--- config.mk ---
export PLATFORM = asap7
export DESIGN_NAME = multicycle_controller
export DESIGN_NICKNAME = d
export VERILOG_FILES = /design/src/rtl/multicycle_controller_pkg.sv /design/src/rtl/multicycle_controller_alu_decoder.sv /design/src/rtl/multicycle_controller.sv
export SDC_FILE = /design/constraint.sdc
export NUM_CORES = 1
export LEC_CHECK = 0
export BUFFER_PORTS_ARGS = -buffer_cell BUFx3_ASAP7_75t_R
export CAP_MARGIN = 40
export CORE_ASPECT_RATIO = 0.9
export CORE_UTILIZATION = 55
export CORNER = WC
export CTS_BUF_LIST = BUFx4_ASAP7_75t_R BUFx8_ASAP7_75t_R
export DETAILED_ROUTE_END_ITERATION = 6
export PLACE_DENSITY = 0.91
export RECOVER_POWER = 100
export SYNTH_ARGS = -nofsm -noshare
export SYNTH_HDL_FRONTEND = slang
export SYNTH_SLANG_ARGS = --single-unit
--- constraint.sdc ---
# times in ps, capacitances in fF
create_clock -name clk -period 560 [get_ports clk]
set_input_delay 112 -clock clk [delete_from_list [all_inputs] [get_ports clk]]
set_output_delay 112 -clock clk [all_outputs]
set_load 1 [all_outputs]
--- src/rtl/multicycle_controller_pkg.sv ---
// Shared encodings for the multi-cycle RV32I control unit: FSM states, opcodes,
// datapath select codes and ALU control values.
package mc_ctrl_pkg;

  typedef enum logic [3:0] {
    FETCH, DECODE, MEMADR, MEMREAD, MEMWB, MEMWRITE, EXECR,
    EXECI, ALUWB, BRANCH, JAL, JALR, UTYPE, FAULT
  } state_t;

  localparam logic [6:0] OP_LOAD   = 7'b0000011;
  localparam logic [6:0] OP_STORE  = 7'b0100011;
  localparam logic [6:0] OP_RTYPE  = 7'b0110011;
  localparam logic [6:0] OP_ITYPE  = 7'b0010011;
  localparam logic [6:0] OP_BRANCH = 7'b1100011;
  localparam logic [6:0] OP_JAL    = 7'b1101111;
  localparam logic [6:0] OP_JALR   = 7'b1100111;

  localparam logic [1:0] ALUOP_ADD   = 2'b00;
  localparam logic [1:0] ALUOP_SUB   = 2'b01;
  localparam logic [1:0] ALUOP_FUNCT = 2'b10;
  localparam logic [1:0] ALUOP_UTYPE = 2'b11;

  localparam logic [1:0] RES_ALUOUT    = 2'b00;
  localparam logic [1:0] RES_DATA      = 2'b01;
  localparam logic [1:0] RES_ALURESULT = 2'b10;

  localparam logic [1:0] SRCA_PC    = 2'b00;
  localparam logic [1:0] SRCA_OLDPC = 2'b01;
  localparam logic [1:0] SRCA_RD1   = 2'b10;

  localparam logic [1:0] SRCB_RD2  = 2'b00;
  localparam logic [1:0] SRCB_IMM  = 2'b01;
  localparam logic [1:0] SRCB_FOUR = 2'b10;

  localparam logic [2:0] IMM_I = 3'b000;
  localparam logic [2:0] IMM_S = 3'b001;
  localparam logic [2:0] IMM_B = 3'b010;
  localparam logic [2:0] IMM_J = 3'b011;
  localparam logic [2:0] IMM_U = 3'b100;

  localparam logic [3:0] ALU_ADD   = 4'b0000;
  localparam logic [3:0] ALU_SUB   = 4'b0001;
  localparam logic [3:0] ALU_AND   = 4'b0010;
  localparam logic [3:0] ALU_OR    = 4'b0011;
  localparam logic [3:0] ALU_XOR   = 4'b0100;
  localparam logic [3:0] ALU_SLT   = 4'b0101;
  localparam logic [3:0] ALU_SLTU  = 4'b0110;
  localparam logic [3:0] ALU_SLL   = 4'b0111;
  localparam logic [3:0] ALU_AUIPC = 4'b1000;
  localparam logic [3:0] ALU_LUI   = 4'b1001;
  localparam logic [3:0] ALU_SRL   = 4'b1010;
  localparam logic [3:0] ALU_SRA   = 4'b1011;

  // LUI and AUIPC differ only in op[5].
  function automatic logic is_utype(input logic [6:0] op);
    return (op[6] == 1'b0) && (op[4:0] == 5'b10111);
  endfunction

endpackage

--- src/rtl/multicycle_controller_alu_decoder.sv ---
// ALU_Decoder: maps ALUOp plus instruction function fields to the 4-bit ALU operation.
module ALU_Decoder
  import mc_ctrl_pkg::*;
(
  input  logic       opb5,
  input  logic [2:0] funct3,
  input  logic       funct7b5,
  input  logic [1:0] alu_op,
  output logic [3:0] alu_control
);

  always_comb begin
    alu_control = ALU_ADD;
    case (alu_op)
      ALUOP_ADD:   alu_control = ALU_ADD;
      ALUOP_SUB:   alu_control = ALU_SUB;
      ALUOP_UTYPE: alu_control = funct3[0] ? ALU_LUI : ALU_AUIPC;
      default: begin
        case (funct3)
          3'b000:  alu_control = (opb5 && funct7b5) ? ALU_SUB : ALU_ADD;
          3'b001:  alu_control = ALU_SLL;
          3'b010:  alu_control = ALU_SLT;
          3'b011:  alu_control = ALU_SLTU;
          3'b100:  alu_control = ALU_XOR;
          3'b101:  alu_control = funct7b5 ? ALU_SRA : ALU_SRL;
          3'b110:  alu_control = ALU_OR;
          default: alu_control = ALU_AND;
        endcase
      end
    endcase
  end

endmodule

--- src/rtl/multicycle_controller.sv ---
// Main control FSM of the multi-cycle RV32I core. Define MC_CTRL_PERF_CNT_EN to add
// the CycleCnt/InstRet performance counter outputs.
module multicycle_controller
  import mc_ctrl_pkg::*;
#(
  parameter int MEM_TIMEOUT = 255,
  parameter int CNT_W       = 32
) (
  input  logic             clk,
  input  logic             reset,
  input  logic [6:0]       op,
  input  logic [2:0]       funct3,
  input  logic             funct7b5,
  input  logic             Zero,
  input  logic             MemReady,
  output logic             MemReq,
  output logic             MemWrite,
  output logic             PCWrite,
  output logic             AdrSrc,
  output logic             IRWrite,
  output logic             RegWrite,
  output logic [1:0]       ResultSrc,
  output logic [1:0]       ALUSrcA,
  output logic [1:0]       ALUSrcB,
  output logic [2:0]       ImmSrc,
  output logic [3:0]       ALUControl,
  output logic             Fault
`ifdef MC_CTRL_PERF_CNT_EN
  ,
  output logic [CNT_W-1:0] CycleCnt,
  output logic [CNT_W-1:0] InstRet
`endif
);

  localparam int WAIT_W = $clog2(MEM_TIMEOUT + 1);

  state_t state_q, state_d;
  logic [WAIT_W-1:0] wait_q, wait_d;

  logic mem_req, mem_write, pc_write, ir_write, reg_write, adr_src, fault;
  logic [1:0] result_src, alu_src_a, alu_src_b, alu_op;
  logic [2:0] imm_src, dec_funct3;
  logic mem_state, timeout;

  assign mem_state = (state_q == FETCH) || (state_q == MEMREAD) || (state_q == MEMWRITE);
  assign timeout   = mem_state && !MemReady && (wait_q == WAIT_W'(MEM_TIMEOUT - 1));

  always_ff @(posedge clk or posedge reset) begin
    if (reset) begin
      state_q <= FETCH;
      wait_q  <= '0;
    end else begin
      state_q <= state_d;
      wait_q  <= wait_d;
    end
  end

  always_comb begin
    state_d    = state_q;
    mem_req    = 1'b0;
    mem_write  = 1'b0;
    pc_write   = 1'b0;
    ir_write   = 1'b0;
    reg_write  = 1'b0;
    adr_src    = 1'b0;
    fault      = 1'b0;
    result_src = RES_ALUOUT;
    alu_src_a  = SRCA_PC;
    alu_src_b  = SRCB_RD2;
    imm_src    = IMM_I;
    alu_op     = ALUOP_ADD;
    case (state_q)
      FETCH: begin
        mem_req   = 1'b1;
        alu_src_b = SRCB_FOUR;
        if (MemReady) begin
          ir_write   = 1'b1;
          pc_write   = 1'b1;
          result_src = RES_ALURESULT;
          state_d    = DECODE;
        end
      end
      DECODE: begin
        alu_src_a = SRCA_OLDPC;
        alu_src_b = SRCB_IMM;
        imm_src   = IMM_B;
        case (op)
          OP_LOAD, OP_STORE: state_d = MEMADR;
          OP_RTYPE:          state_d = EXECR;
          OP_ITYPE:          state_d = EXECI;
          OP_BRANCH:         state_d = BRANCH;
          OP_JAL:            state_d = JAL;
          OP_JALR:           state_d = JALR;
          default:           state_d = is_utype(op) ? UTYPE : FAULT;
        endcase
      end
      MEMADR: begin
        alu_src_a = SRCA_RD1;
        alu_src_b = SRCB_IMM;
        imm_src   = op[5] ? IMM_S : IMM_I;
        state_d   = op[5] ? MEMWRITE : MEMREAD;
      end
      MEMREAD: begin
        mem_req = 1'b1;
        adr_src = 1'b1;
        if (MemReady) state_d = MEMWB;
      end
      MEMWB: begin
        result_src = RES_DATA;
        reg_write  = 1'b1;
        state_d    = FETCH;
      end
      MEMWRITE: begin
        mem_req   = 1'b1;
        mem_write = 1'b1;
        adr_src   = 1'b1;
        if (MemReady) state_d = FETCH;
      end
      EXECR: begin
        alu_src_a = SRCA_RD1;
        alu_src_b = SRCB_RD2;
        alu_op    = ALUOP_FUNCT;
        state_d   = ALUWB;
      end
      EXECI: begin
        alu_src_a = SRCA_RD1;
        alu_src_b = SRCB_IMM;
        imm_src   = IMM_I;
        alu_op    = ALUOP_FUNCT;
        state_d   = ALUWB;
      end
      ALUWB: begin
        reg_write = 1'b1;
        state_d   = FETCH;
      end
      BRANCH: begin
        alu_src_a = SRCA_RD1;
        alu_src_b = SRCB_RD2;
        imm_src   = IMM_B;
        alu_op    = ALUOP_SUB;
        // Only beq/bne are handled; any other branch flavour is treated as illegal.
        case (funct3)
          3'b000: begin pc_write = Zero;  state_d = FETCH; end
          3'b001: begin pc_write = !Zero; state_d = FETCH; end
          default: state_d = FAULT;
        endcase
      end
      JAL: begin
        alu_src_a = SRCA_OLDPC;
        alu_src_b = SRCB_FOUR;
        imm_src   = IMM_J;
        pc_write  = 1'b1;
        state_d   = ALUWB;
      end
      JALR: begin
        alu_src_a  = SRCA_RD1;
        alu_src_b  = SRCB_IMM;
        imm_src    = IMM_I;
        pc_write   = 1'b1;
        result_src = RES_ALURESULT;
        state_d    = ALUWB;
      end
      UTYPE: begin
        alu_src_a = SRCA_OLDPC;
        alu_src_b = SRCB_IMM;
        imm_src   = IMM_U;
        alu_op    = ALUOP_UTYPE;
        state_d   = ALUWB;
      end
      FAULT:   fault   = 1'b1;
      default: state_d = FAULT;
    endcase
    if (timeout) state_d = FAULT;
    wait_d = (mem_state && !MemReady) ? wait_q + WAIT_W'(1) : '0;
  end

  assign dec_funct3 = (alu_op == ALUOP_UTYPE) ? {2'b00, op[5]} : funct3;

  ALU_Decoder u_alu_decoder (
    .opb5       (op[5]),
    .funct3     (dec_funct3),
    .funct7b5   (funct7b5),
    .alu_op     (alu_op),
    .alu_control(ALUControl)
  );

  // Strobes are masked by reset directly so an access in flight is dropped immediately.
  assign MemReq    = mem_req   & ~reset;
  assign MemWrite  = mem_write & ~reset;
  assign PCWrite   = pc_write  & ~reset;
  assign IRWrite   = ir_write  & ~reset;
  assign RegWrite  = reg_write & ~reset;
  assign AdrSrc    = adr_src;
  assign ResultSrc = result_src;
  assign ALUSrcA   = alu_src_a;
  assign ALUSrcB   = alu_src_b;
  assign ImmSrc    = imm_src;
  assign Fault     = fault;

`ifdef MC_CTRL_PERF_CNT_EN
  logic [CNT_W-1:0] cycle_cnt_q, cycle_cnt_d, inst_ret_q, inst_ret_d;
  logic retire;

  assign retire = (state_d == FETCH) && (state_q != FETCH);

  always_comb begin
    cycle_cnt_d = cycle_cnt_q + CNT_W'(1);
    inst_ret_d  = inst_ret_q + CNT_W'(retire);
  end

  always_ff @(posedge clk or posedge reset) begin
    if (reset) begin
      cycle_cnt_q <= '0;
      inst_ret_q  <= '0;
    end else begin
      cycle_cnt_q <= cycle_cnt_d;
      inst_ret_q  <= inst_ret_d;
    end
  end

  assign CycleCnt = cycle_cnt_q;
  assign InstRet  = inst_ret_q;
`endif

endmodule
==> results of run 1 <==
-- cells in the final DEF (no fill, tap or decap), types with 3 or more instances in the layout --
| cell | netlist | final |
|---|---|---|
| INVx2 | 1 | 3 |
| TIEHIx1 | 1 | 12 |
| INVx1 | 14 | 12 |
| OR2x2 | 5 | 5 |
| BUFx3 | 1 | 21 |
| AO21x1 | 10 | 10 |
| AND2x2 | 8 | 8 |
| AND3x1 | 22 | 22 |
| AND4x1 | 5 | 5 |
| BUFx4 | 0 | 3 |
| NOR2x1 | 5 | 5 |
| OR3x1 | 5 | 5 |
| AOI22x1 | 3 | 3 |
| BUFx2 | 11 | 19 |
| DFFASRHQNx1 | 12 | 12 |
| OAI21x1 | 3 | 3 |
| OA211x2 | 7 | 7 |
| AO221x1 | 3 | 3 |
| NAND2x1 | 11 | 11 |
| OR4x1 | 5 | 5 |
| OA21x2 | 8 | 8 |
-- sequential cells by signal, summed over array words and instances, names as in the netlist --
| signal | flops |
|---|---|
| wait_q | 8 |
| state_q | 4 |
-- worst paths after layout --
kind	end	slack, ps	depth (start not counted)
worst max register to register	state_q[2]	93	6
worst min register to register	wait_q[6]	111	2
worst min-delay path	wait_q[1]	102	3
max in group asynchronous	state_q[0]	418	3
min in group asynchronous	wait_q[1]	109	3
worst max-delay path	ALUControl[0]	14	7
-- layer usage --
metal / wire (µm) / vias to the layer above / share of wire [%] / GRT usage [%]
M1: - / 641 / - / -
M2: 128 / 851 / 32 / 18.5
M3: 200 / 151 / 50 / 16.0
M4: 54 / 19 / 14 / 2.42
M5: 17 / 0 / 4.3 / 2.60
M6: 0 / 0 / 0 / 0
M7: 0 / - / 0 / 0
-- report_power, final --
group | leakage (nW) | internal (W) | total (W) | switching, W
combinational | 278 | 0.00000438 | 0.00000983 | 0.00000518
clock | 4.95 | 0.00000751 | 0.0000129 | 0.00000543
sequential | 25.5 | 0.0000126 | 0.0000126 | 0.0000000439
total | 309 | 0.0000244 | 0.0000354 | 0.0000107
-- layout make-up --
| class | count | share of cell area [%] |
|---|---|---|
| repair buffers | 40 | 14.2 |
| multi-input cells | 118 | 53.7 |
| inverters | 15 | 3.09 |
| flip-flops and latches | 12 | 20.1 |
| well taps | 40 | 5.15 |
| tie cells | 12 | 2.32 |
| clock buffers | 3 | 1.35 |
-- kinds of logic (layout without fill, tap and decap cells) --
group           Yosys count  in the layout  share of synthesized area (%)
buf+inv                  29             58                           9.72
flops                    12             12                           24.3
compound gates           41             41                           24.7
other cells               1             12                          0.233
xor+xnor                  5              5                           4.35
simple gates             72             72                           36.8
-- worst register-to-register path, stage by stage (launching register included) --
cell,delay (ps)
DFFASRHQNx1,90
BUFx2,60
INVx1,68
AO32x2,80
AND5x1,76
NOR2x1,36
AOI22x1,26
-- repair_timing --
action,4_1_cts,5_1_grt
hold buffers,0,0
pin swaps,0,1
gates resized for setup,1,2
endpoints found under the setup margin,2,2
setup buffers,0,1
-- stage by stage --
stage | setup WS [ps] | hold WS (ps) | instance area [µm²] | std cells
6_report | 13.9 | 102 | 22.6 | 240
5_1_grt | 1.63 | 98.6 | 22.6 | 240
4_1_cts | 5.90 | 100 | 22.9 | 239
3_5_place_dp | 66.6 | 109 | 22.6 | 236
3_3_place_gp | 80.8 | 108 | 22.6 | 236
2_1_floorplan | 108 | 104 | 19.2 | 171
==> summary.txt, run 1 <==
Run status
  • Status: finished, final reports clean

Logic synthesis
  • Seq/Total Area, Yosys: 24.3%
  • Share of the synthesized area in the top cell type: 24.3%
  • Yosys cell types: 35
  • Post-synthesis cell area: 18.8 µm²
  • Avg Inst Size Synth: 0.117 µm²
  • Area leader, netlist: DFFASRHQNx1
  • YS warnings: 1
  • Synthesized instance count: 160
  • Post-synth top cells: 22 x AND3x1, 14 x INVx1, 12 x DFFASRHQNx1
  • Count leader, synth: AND3x1
  • Synth area leaders: DFFASRHQNx1 24%, AND3x1 10%, NAND2x1 5.1%
  • Synthesis-stage register bit count: 12
  • Asr flop ratio synth: 100%
  • Synth Flop Type: DFFASRHQNx1

Layout
  • Fin util: 68.7%
  • Nets: 217
  • Fillers: 180
  • Antenna diodes: 0
  • Multi-input combinational cell area: 12.2 µm²
  • Ratio of cells with drive above 1 in the final layout: 41.0%
  • FF+latch area: 4.55 µm²
  • Synth-to-Final Area Change: 20.7%

CTS
  • Clock latency on the worst-skew pair: 67 ps
  • H-tree Lvls: 1
  • Clock Sinks: 12
  • Clock transition at the registers of the reported paths: 22 ps
  • Clock Path Buffers: 2
  • TritonCTS clock tree: done
  • CTS Root Cell: BUFx4
  • CTS Buf Count: 3

Timing
  • Fmax: 1.83 GHz
  • Slew headroom: 66.2%
  • Tmin final: 546 ps
  • Skew final: 2.53 ps
  • Tcrit/Tclk final: 97.5%
  • Worst slew pin tran: 108 ps
  • RSZ-0062 raised after global routing: no
  • Endpoints failing setup: 0
  • Final setup TNS: 0 ps
  • Final Max Tran Viols: 0
  • Final Hold Viols: 0

GRT
  • GRT Residual Overflow: 0
  • First-pass GRT wire length: 659 µm
  • Vias in the first global route: 1462
  • Pin count of the biggest net entering global routing: 16
  • Total GRT Usage: 8.08%

Drt
  • Vias: 1662
  • Drt pass-1 iters: 2
  • 1st-iter DRT viols: 77
  • Final ANT Viol Nets: 0
  • Via/cell ratio: 6.93
  • Overall routed net length: 399 µm
  • Post-route DRC: 0
  • Routed len/inst: 1.66 µm

Worst hold path
  • Hold Path Class: in -> reg
  • Min-delay src: MemReady

Worst setup path
  • Critical Path AT: 434 ps
  • CP Launch Type: flop
  • CP Max Fanout: 5
  • R2r startpoint: state_q[0]
  • Worst setup path class: reg -> out
  • Critical path capture point type: output pin
  • CP Data Required Time: 448 ps
  • Crit-path cells: NOR2x1 -> NAND2x1 -> INVx2 -> OA21x2 -> AO21x1 -> AO221x1 -> BUFx3
  • Crit path launch: state_q[2]
  • CP bufs+invs: 2
  • CP max-delay cell: DFFASRHQNx1
  • Critical Path Max Stage Delay: 101 ps
  • Cell family with most CP delay: compound AO/OA/AOI/OAI gates

Floorplan
  • I/O Pins: 35
  • CORE AREA: 33.0 µm²
  • Rows: 20
  • Initial Util: 56.9%
  • Full die area: 61.5 µm²
  • Die width: 8.15 µm
  • Die Span Y: 7.54 µm

Pwr
  • Lkg Pwr: 309 nW
  • Worst vdd ir: 0.674 mV
  • Total Power: 0.0000354 W
  • Pwr dens: 1560 nW/µm²

Place
  • Post-detail-place hpwl: 320 µm
  • Placer congestion estimate: 0.510
  • Number of port buffers: 34

Flow run
  • Max-Cap Viols: 0
(Power assumes the default switching activity.)
==> run 2: changes to the inputs <==
Settings changed: CAP_MARGIN 40 to unset, CORE_UTILIZATION 55 to 35, PLACE_DENSITY 0.91 to 0.66.
==> run 2 against run 1 <==
Compared with the run above: total power is 16% higher; register-to-register slack better by 22 ps; critical endpoint is now ALUSrcB[0]; count of clock-buffer cells in the layout is 1 higher; sequential share of layout area is 0.36 points lower; die area is 41% higher; cell count is 4.2% higher.
==> summary.txt, run 2 (same netlist as run 1, synthesis figures left out) <==
Run status
  • Status: finished, final reports clean (unchanged)

Place
  • Post-detail-place hpwl: 305 µm (was 320 µm)
  • Placer congestion estimate: 0.527 (was 0.510)
  • Number of port buffers: 34 (unchanged)
  • Dpl cells: 246 (was 236)

Floorplan
  • Initial Util: 36.2% (was 56.9%)
  • Full die area: 86.9 µm² (was 61.5 µm²)
  • Die width: 9.72 µm (was 8.15 µm)
  • Rows: 25 (was 20)
  • CORE AREA: 51.8 µm² (was 33.0 µm²)
  • Die Span Y: 8.94 µm (was 7.54 µm)
  • I/O Pins: 35 (unchanged)

Worst setup path
  • R2R cell count: 6 (unchanged)
  • Crit-path cells: BUFx2 -> XOR2x2 -> OR2x2 -> OA211x2 -> AO21x1 -> BUFx3 (was NOR2x1 -> NAND2x1 -> INVx2 -> OA21x2 -> AO21x1 -> AO221x1 -> BUFx3)
  • R2r startpoint: state_q[3] (was state_q[0])
  • CP Launch Type: flop (unchanged)
  • Critical R2R Capture: state_q[2] (unchanged)
  • Worst setup path class: reg -> out (unchanged)
  • CP max-delay cell: DFFASRHQNx1 (unchanged)
  • Critical Path AT: 434 ps (about the same)
  • CP Max Fanout: 15 (was 5)
  • Critical Path Max Stage Delay: 98 ps (was 101 ps)
  • Worst R2R Setup Slack: 115 ps (was 93 ps)
  • Critical path capture point type: output pin (unchanged)
  • CP Data Required Time: 448 ps (about the same)

Pwr
  • Lkg Pwr: 309 nW (about the same)
  • Pwr dens: 1780 nW/µm² (was 1560 nW/µm²)
  • Worst vdd ir: 0.658 mV (was 0.674 mV)

Timing
  • Final Hold Viols: 0 (unchanged)
  • Endpoints failing setup: 0 (unchanged)
  • Final Max Tran Viols: 0 (unchanged)
  • Fmax: 1.83 GHz (about the same)
  • Tmin final: 546 ps (about the same)
  • Worst slew pin tran: 123 ps (was 108 ps)
  • Final setup TNS: 0 ps (unchanged)
  • Skew final: 2.51 ps (was 2.53 ps)
  • RSZ-0062 raised after global routing: no (unchanged)
  • Tcrit/Tclk final: 97.6% (was 97.5%)
  • Slew headroom: 61.4% (was 66.2%)

Layout
  • Antenna diodes: 0 (unchanged)
  • Finished Layout Cells: 250 (was 240)
  • Nets: 216 (was 217)
  • Largest reg by FF count: wait_q (unchanged)
  • Synth-to-Final Area Change: 22.9% (was 20.7%)
  • Commonest non-fill, non-tap cell in the layout: AND3x1 (unchanged)
  • Commonest cells after routing, fill and taps aside: 22 x AND3x1, 20 x BUFx2, 19 x BUFx3 (was 22 x AND3x1, 21 x BUFx3, 19 x BUFx2)
  • Fillers: 286 (was 180)
  • Max FFs per register: 8 (unchanged)
  • Biggest regs: wait_q: 8 flops, state_q: 4 flops (unchanged)
  • Ratio of cells with drive above 1 in the final layout: 41.0% (unchanged)

GRT
  • GRT Residual Overflow: 0 (unchanged)
  • Vias in the first global route: 1489 (was 1462)
  • First-pass GRT wire length: 658 µm (was 659 µm)
  • Pin count of the biggest net entering global routing: 17 (was 16)
  • Total GRT Usage: 5.59% (was 8.08%)

CTS
  • Clock transition at the registers of the reported paths: 25 ps (was 22 ps)
  • Clock Sinks: 12 (unchanged)
  • Clock Path Buffers: 2 (unchanged)
  • CTS Buf Count: 3 (unchanged)
  • Setup bufs post-CTS: 0 (unchanged)
  • CTS Root Cell: BUFx4 (unchanged)
  • Clock latency on the worst-skew pair: 68 ps (was 67 ps)
  • H-tree Lvls: 1 (unchanged)
  • TritonCTS clock tree: done (unchanged)
  • Cts hold-fix bufs: 0 (unchanged)

Drt
  • Final ANT Viol Nets: 0 (unchanged)
  • Vias: 1647 (was 1662)
  • Post-route DRC: 0 (unchanged)
  • Drt pass-1 iters: 4 (was 2)
  • 1st-iter DRT viols: 30 (was 77)
  • Routed len/inst: 1.60 µm (was 1.66 µm)
  • Overall routed net length: 401 µm (was 399 µm)
  • Via/cell ratio: 6.59 (was 6.93)

Worst hold path
  • Hold Path Class: in -> async (was in -> reg)

Flow run
  • Max-Cap Viols: 0 (unchanged)
==> run 2: layout make-up <==
class	instances	area, µm²	area share, %
clock buffer	4	0.481	2.09
tie	12	0.525	2.28
multi-input combinational	118	12.2	53.0
inverter	15	0.685	2.97
sequential	12	4.55	19.7
tap	50	1.46	6.33
timing repair buffer	39	3.12	13.5
==> run 2: report_power, final <==
part           internal, W  switching [W]  leakage (nW)    total, W
clock network    0.0000122     0.00000647          8.25   0.0000187
registers        0.0000125   0.0000000440          25.5   0.0000126
logic           0.00000441     0.00000510           275  0.00000978
==> run 2: metrics by stage <==
stage               util, %  setup WS (ps)  instance area (µm²)  total power (W)  hold WS [ps]
finish                 44.5           13.5                 23.0        0.0000410          67.0
CTS                    45.2           5.83                 23.4        0.0000412          67.3
floorplan                 -            108                 19.2        0.0000195           104
detailed placement     44.2           70.9                 22.9        0.0000228           112
global placement       44.2           75.7                 22.9        0.0000228           109
global route           44.5           5.37                 23.0        0.0000422          72.3
==> run 2: worst max-delay path: cells and delay by family, from the launching register on <==
family,cells,cell delay [ps]
flops,1,98
buf+inv,2,93
compound gates,2,86
xor+xnor,1,53
simple gates,1,35
==> run 2: layer usage <==
metal / wire length [µm] / track usage, % / vias to the layer above
M1: - / - / 640
M2: 167 / 13.9 / 870
M3: 183 / 10.3 / 115
M4: 36 / 1.37 / 22
M5: 13 / 1.56 / 0
M6: 0 / 0 / 0
M7: 0 / 0 / -
==> run 2: worst max path at each step <==
stage	startpoint	endpoint	slack [ps]	cells after the start
floorplan	state_q[1]	ALUControl[0]	108	6
global placement	state_q[1]	ALUControl[0]	76	5
detailed placement	state_q[1]	ALUControl[0]	71	5
CTS	state_q[2]	ALUSrcB[0]	6	6
global route	state_q[0]	ALUControl[0]	5	7
finish	state_q[3]	ALUSrcB[0]	14	6
==> run 2: repair_timing <==
action,CTS,global route
gates cloned,0,0
setup endpoints to repair,3,2
gates resized for setup,1,2
==> run 3: changes to the inputs <==
Settings changed: CORE_MARGIN set to 0.75.
==> run 3 against run 2 <==
Compared with the run above: first-iteration DRC count grew 17%; register-to-register slack lost 9 ps; hold slack gained 24 ps; critical path type unchanged; highest routed layer unchanged.
==> summary.txt, run 3 (same netlist as run 1, synthesis figures left out) <==
Timing
  • Final setup TNS: 0 ps (unchanged)
  • Final Max Tran Viols: 0 (unchanged)
  • Slew headroom: 37.4% (was 61.4%)
  • Endpoints failing setup: 0 (unchanged)
  • Hold WS: 91.2 ps (was 67.0 ps)
  • Tmin final: 545 ps (was 546 ps)
  • Worst slew pin tran: 200 ps (was 123 ps)
  • Skew final: 2.44 ps (was 2.51 ps)
  • Final Hold Viols: 0 (unchanged)
  • Tcrit/Tclk final: 97.3% (was 97.6%)
  • Fmax: 1.83 GHz (about the same)
  • RSZ-0062 raised after global routing: no (unchanged)

Worst setup path
  • Critical path capture point type: output pin (unchanged)
  • Critical Path Max Stage Delay: 109 ps (was 98 ps)
  • Crit-path cells: AND2x4 -> NAND2x1 -> INVx2 -> OA21x2 -> AO21x1 -> AO221x1 -> BUFx3 (was BUFx2 -> XOR2x2 -> OR2x2 -> OA211x2 -> AO21x1 -> BUFx3)
  • Cell family with most CP delay: compound AO/OA/AOI/OAI gates (was flip-flops)
  • CP bufs+invs: 2 (unchanged)
  • R2R cell count: 6 (unchanged)
  • CP Max Fanout: 8 (was 15)
  • Critical Path AT: 433 ps (was 434 ps)
  • CP Data Required Time: 448 ps (about the same)
  • Worst setup path class: reg -> out (unchanged)
  • WP depth: 7 (was 6)
  • CP max-delay cell: DFFASRHQNx1 (unchanged)
  • CP Launch Type: flop (unchanged)

CTS
  • CTS Root Cell: BUFx4 (unchanged)
  • Clock Path Buffers: 2 (unchanged)
  • H-tree Lvls: 1 (unchanged)
  • Clock Sinks: 12 (unchanged)
  • Clock transition at the registers of the reported paths: 25 ps (about the same)
  • TritonCTS clock tree: done (unchanged)
  • Cts hold-fix bufs: 0 (unchanged)
  • Clock latency on the worst-skew pair: 69 ps (was 68 ps)
  • CTS Buf Count: 3 (unchanged)

Layout
  • Final instance area: 23.1 µm² (was 23.0 µm²)
  • Ratio of cells with drive above 1 in the final layout: 40.8% (was 41.0%)
  • Biggest regs: wait_q: 8 flops, state_q: 4 flops (unchanged)
  • Largest reg by FF count: wait_q (unchanged)
  • Finished Layout Cells: 251 (was 250)
  • Fillers: 320 (was 286)
  • Nets: 217 (was 216)
  • Commonest cells after routing, fill and taps aside: 24 x BUFx3, 22 x AND3x1, 16 x BUFx2 (was 22 x AND3x1, 20 x BUFx2, 19 x BUFx3)
  • Synth-to-Final Area Change: 23.3% (was 22.9%)
  • Multi-input combinational cell area: 12.2 µm² (about the same)
  • Antenna diodes: 0 (unchanged)
  • Commonest non-fill, non-tap cell in the layout: BUFx3 (was AND3x1)
  • Max FFs per register: 8 (unchanged)
  • FF+latch area: 4.55 µm² (unchanged)

Pwr
  • Pwr dens: 1790 nW/µm² (was 1780 nW/µm²)
  • Total Power: 0.0000413 W (was 0.0000410 W)
  • Worst vdd ir: 0.755 mV (was 0.658 mV)
  • Lkg Pwr: 315 nW (was 309 nW)

Drt
  • Overall routed net length: 400 µm (was 401 µm)
  • 1st-iter DRT viols: 35 (was 30)
  • Vias: 1661 (was 1647)
  • Post-route DRC: 0 (unchanged)
  • Final ANT Viol Nets: 0 (unchanged)
  • Via/cell ratio: 6.62 (was 6.59)
  • Routed len/inst: 1.59 µm (was 1.60 µm)
  • Drt pass-1 iters: 3 (was 4)

Place
  • Number of port buffers: 34 (unchanged)
  • Dpl cells: 245 (was 246)
  • Placer congestion estimate: 0.544 (was 0.527)
  • Post-detail-place hpwl: 313 µm (was 305 µm)
  • Placed cell area: 22.8 µm² (was 22.9 µm²)

Floorplan
  • Die Span Y: 8.44 µm (was 8.94 µm)
  • Rows: 25 (unchanged)
  • CORE AREA: 51.8 µm² (unchanged)
  • I/O Pins: 35 (unchanged)
  • Initial Util: 36.2% (unchanged)
  • Die width: 9.22 µm (was 9.72 µm)
  • Full die area: 77.8 µm² (was 86.9 µm²)

GRT
  • First-pass GRT wire length: 666 µm (was 658 µm)
  • GRT Residual Overflow: 0 (unchanged)
  • Vias in the first global route: 1568 (was 1489)
  • Total GRT Usage: 6.60% (was 5.59%)
  • Pin count of the biggest net entering global routing: 18 (was 17)

Flow run
  • Max-Cap Viols: 0 (unchanged)

Run status
  • Status: finished, final reports clean (unchanged)

Worst hold path
  • Hold Path Class: in -> async (unchanged)
## run 3: what timing repair did
item	CTS	global route
setup endpoints to repair	1	3
gates resized for setup	0	3
setup buffers	2	0
cloned	0	0
## run 3: per-layer routing
metal | wire (µm) | track usage (%) | share of wire [%] | up-vias
M1 | - | - | - | 641
M2 | 162 | 15.3 | 41 | 887
M3 | 180 | 12.6 | 45 | 107
M4 | 35 | 1.56 | 8.8 | 26
M5 | 22 | 2.65 | 5.5 | 0
M6 | 0 | 0 | 0 | 0
M7 | 0 | 0 | 0 | -
## run 3: layout make-up
class                           instances  area share (%)
Tap cell                               50            6.31
Clock buffer                            4            2.08
Sequential cell                        12            19.7
Timing Repair Buffer                   40            14.1
Multi-Input combinational cell        118            52.6
Inverter                               15            2.96
Tie cell                               12            2.27
## run 3: worst paths after layout
kind	startpoint	endpoint	slack, ps
max	state_q[1]	ALUControl[0]	15
min	reset	wait_q[3]	91
max reg2reg	state_q[2]	state_q[2]	106
min reg2reg	wait_q[6]	wait_q[6]	110
max in group asynchronous	reset	state_q[1]	430
min in group clk	MemReady	wait_q[1]	96
## run 3: worst register-to-register path: stages (launching register included)
cell	delay, ps
DFFASRHQNx1	93
BUFx3	59
AND2x2	63
AO32x2	70
AND5x1	78
NOR2x1	36
AOI22x1	26
## run 3: power by group
group	leakage, nW	internal, W	switching, W
clock	8.25	0.0000122	0.00000658
combinational	281	0.00000450	0.00000513
sequential	25.5	0.0000125	0.000000113
## run 3: per-stage QoR
stage,setup WS (ps),util [%]
after floorplan,108,-
after global placement,77.6,44.1
after detailed placement,69.9,44.1
after CTS,6.57,45.3
after global routing,2.31,44.7
final,14.9,44.7
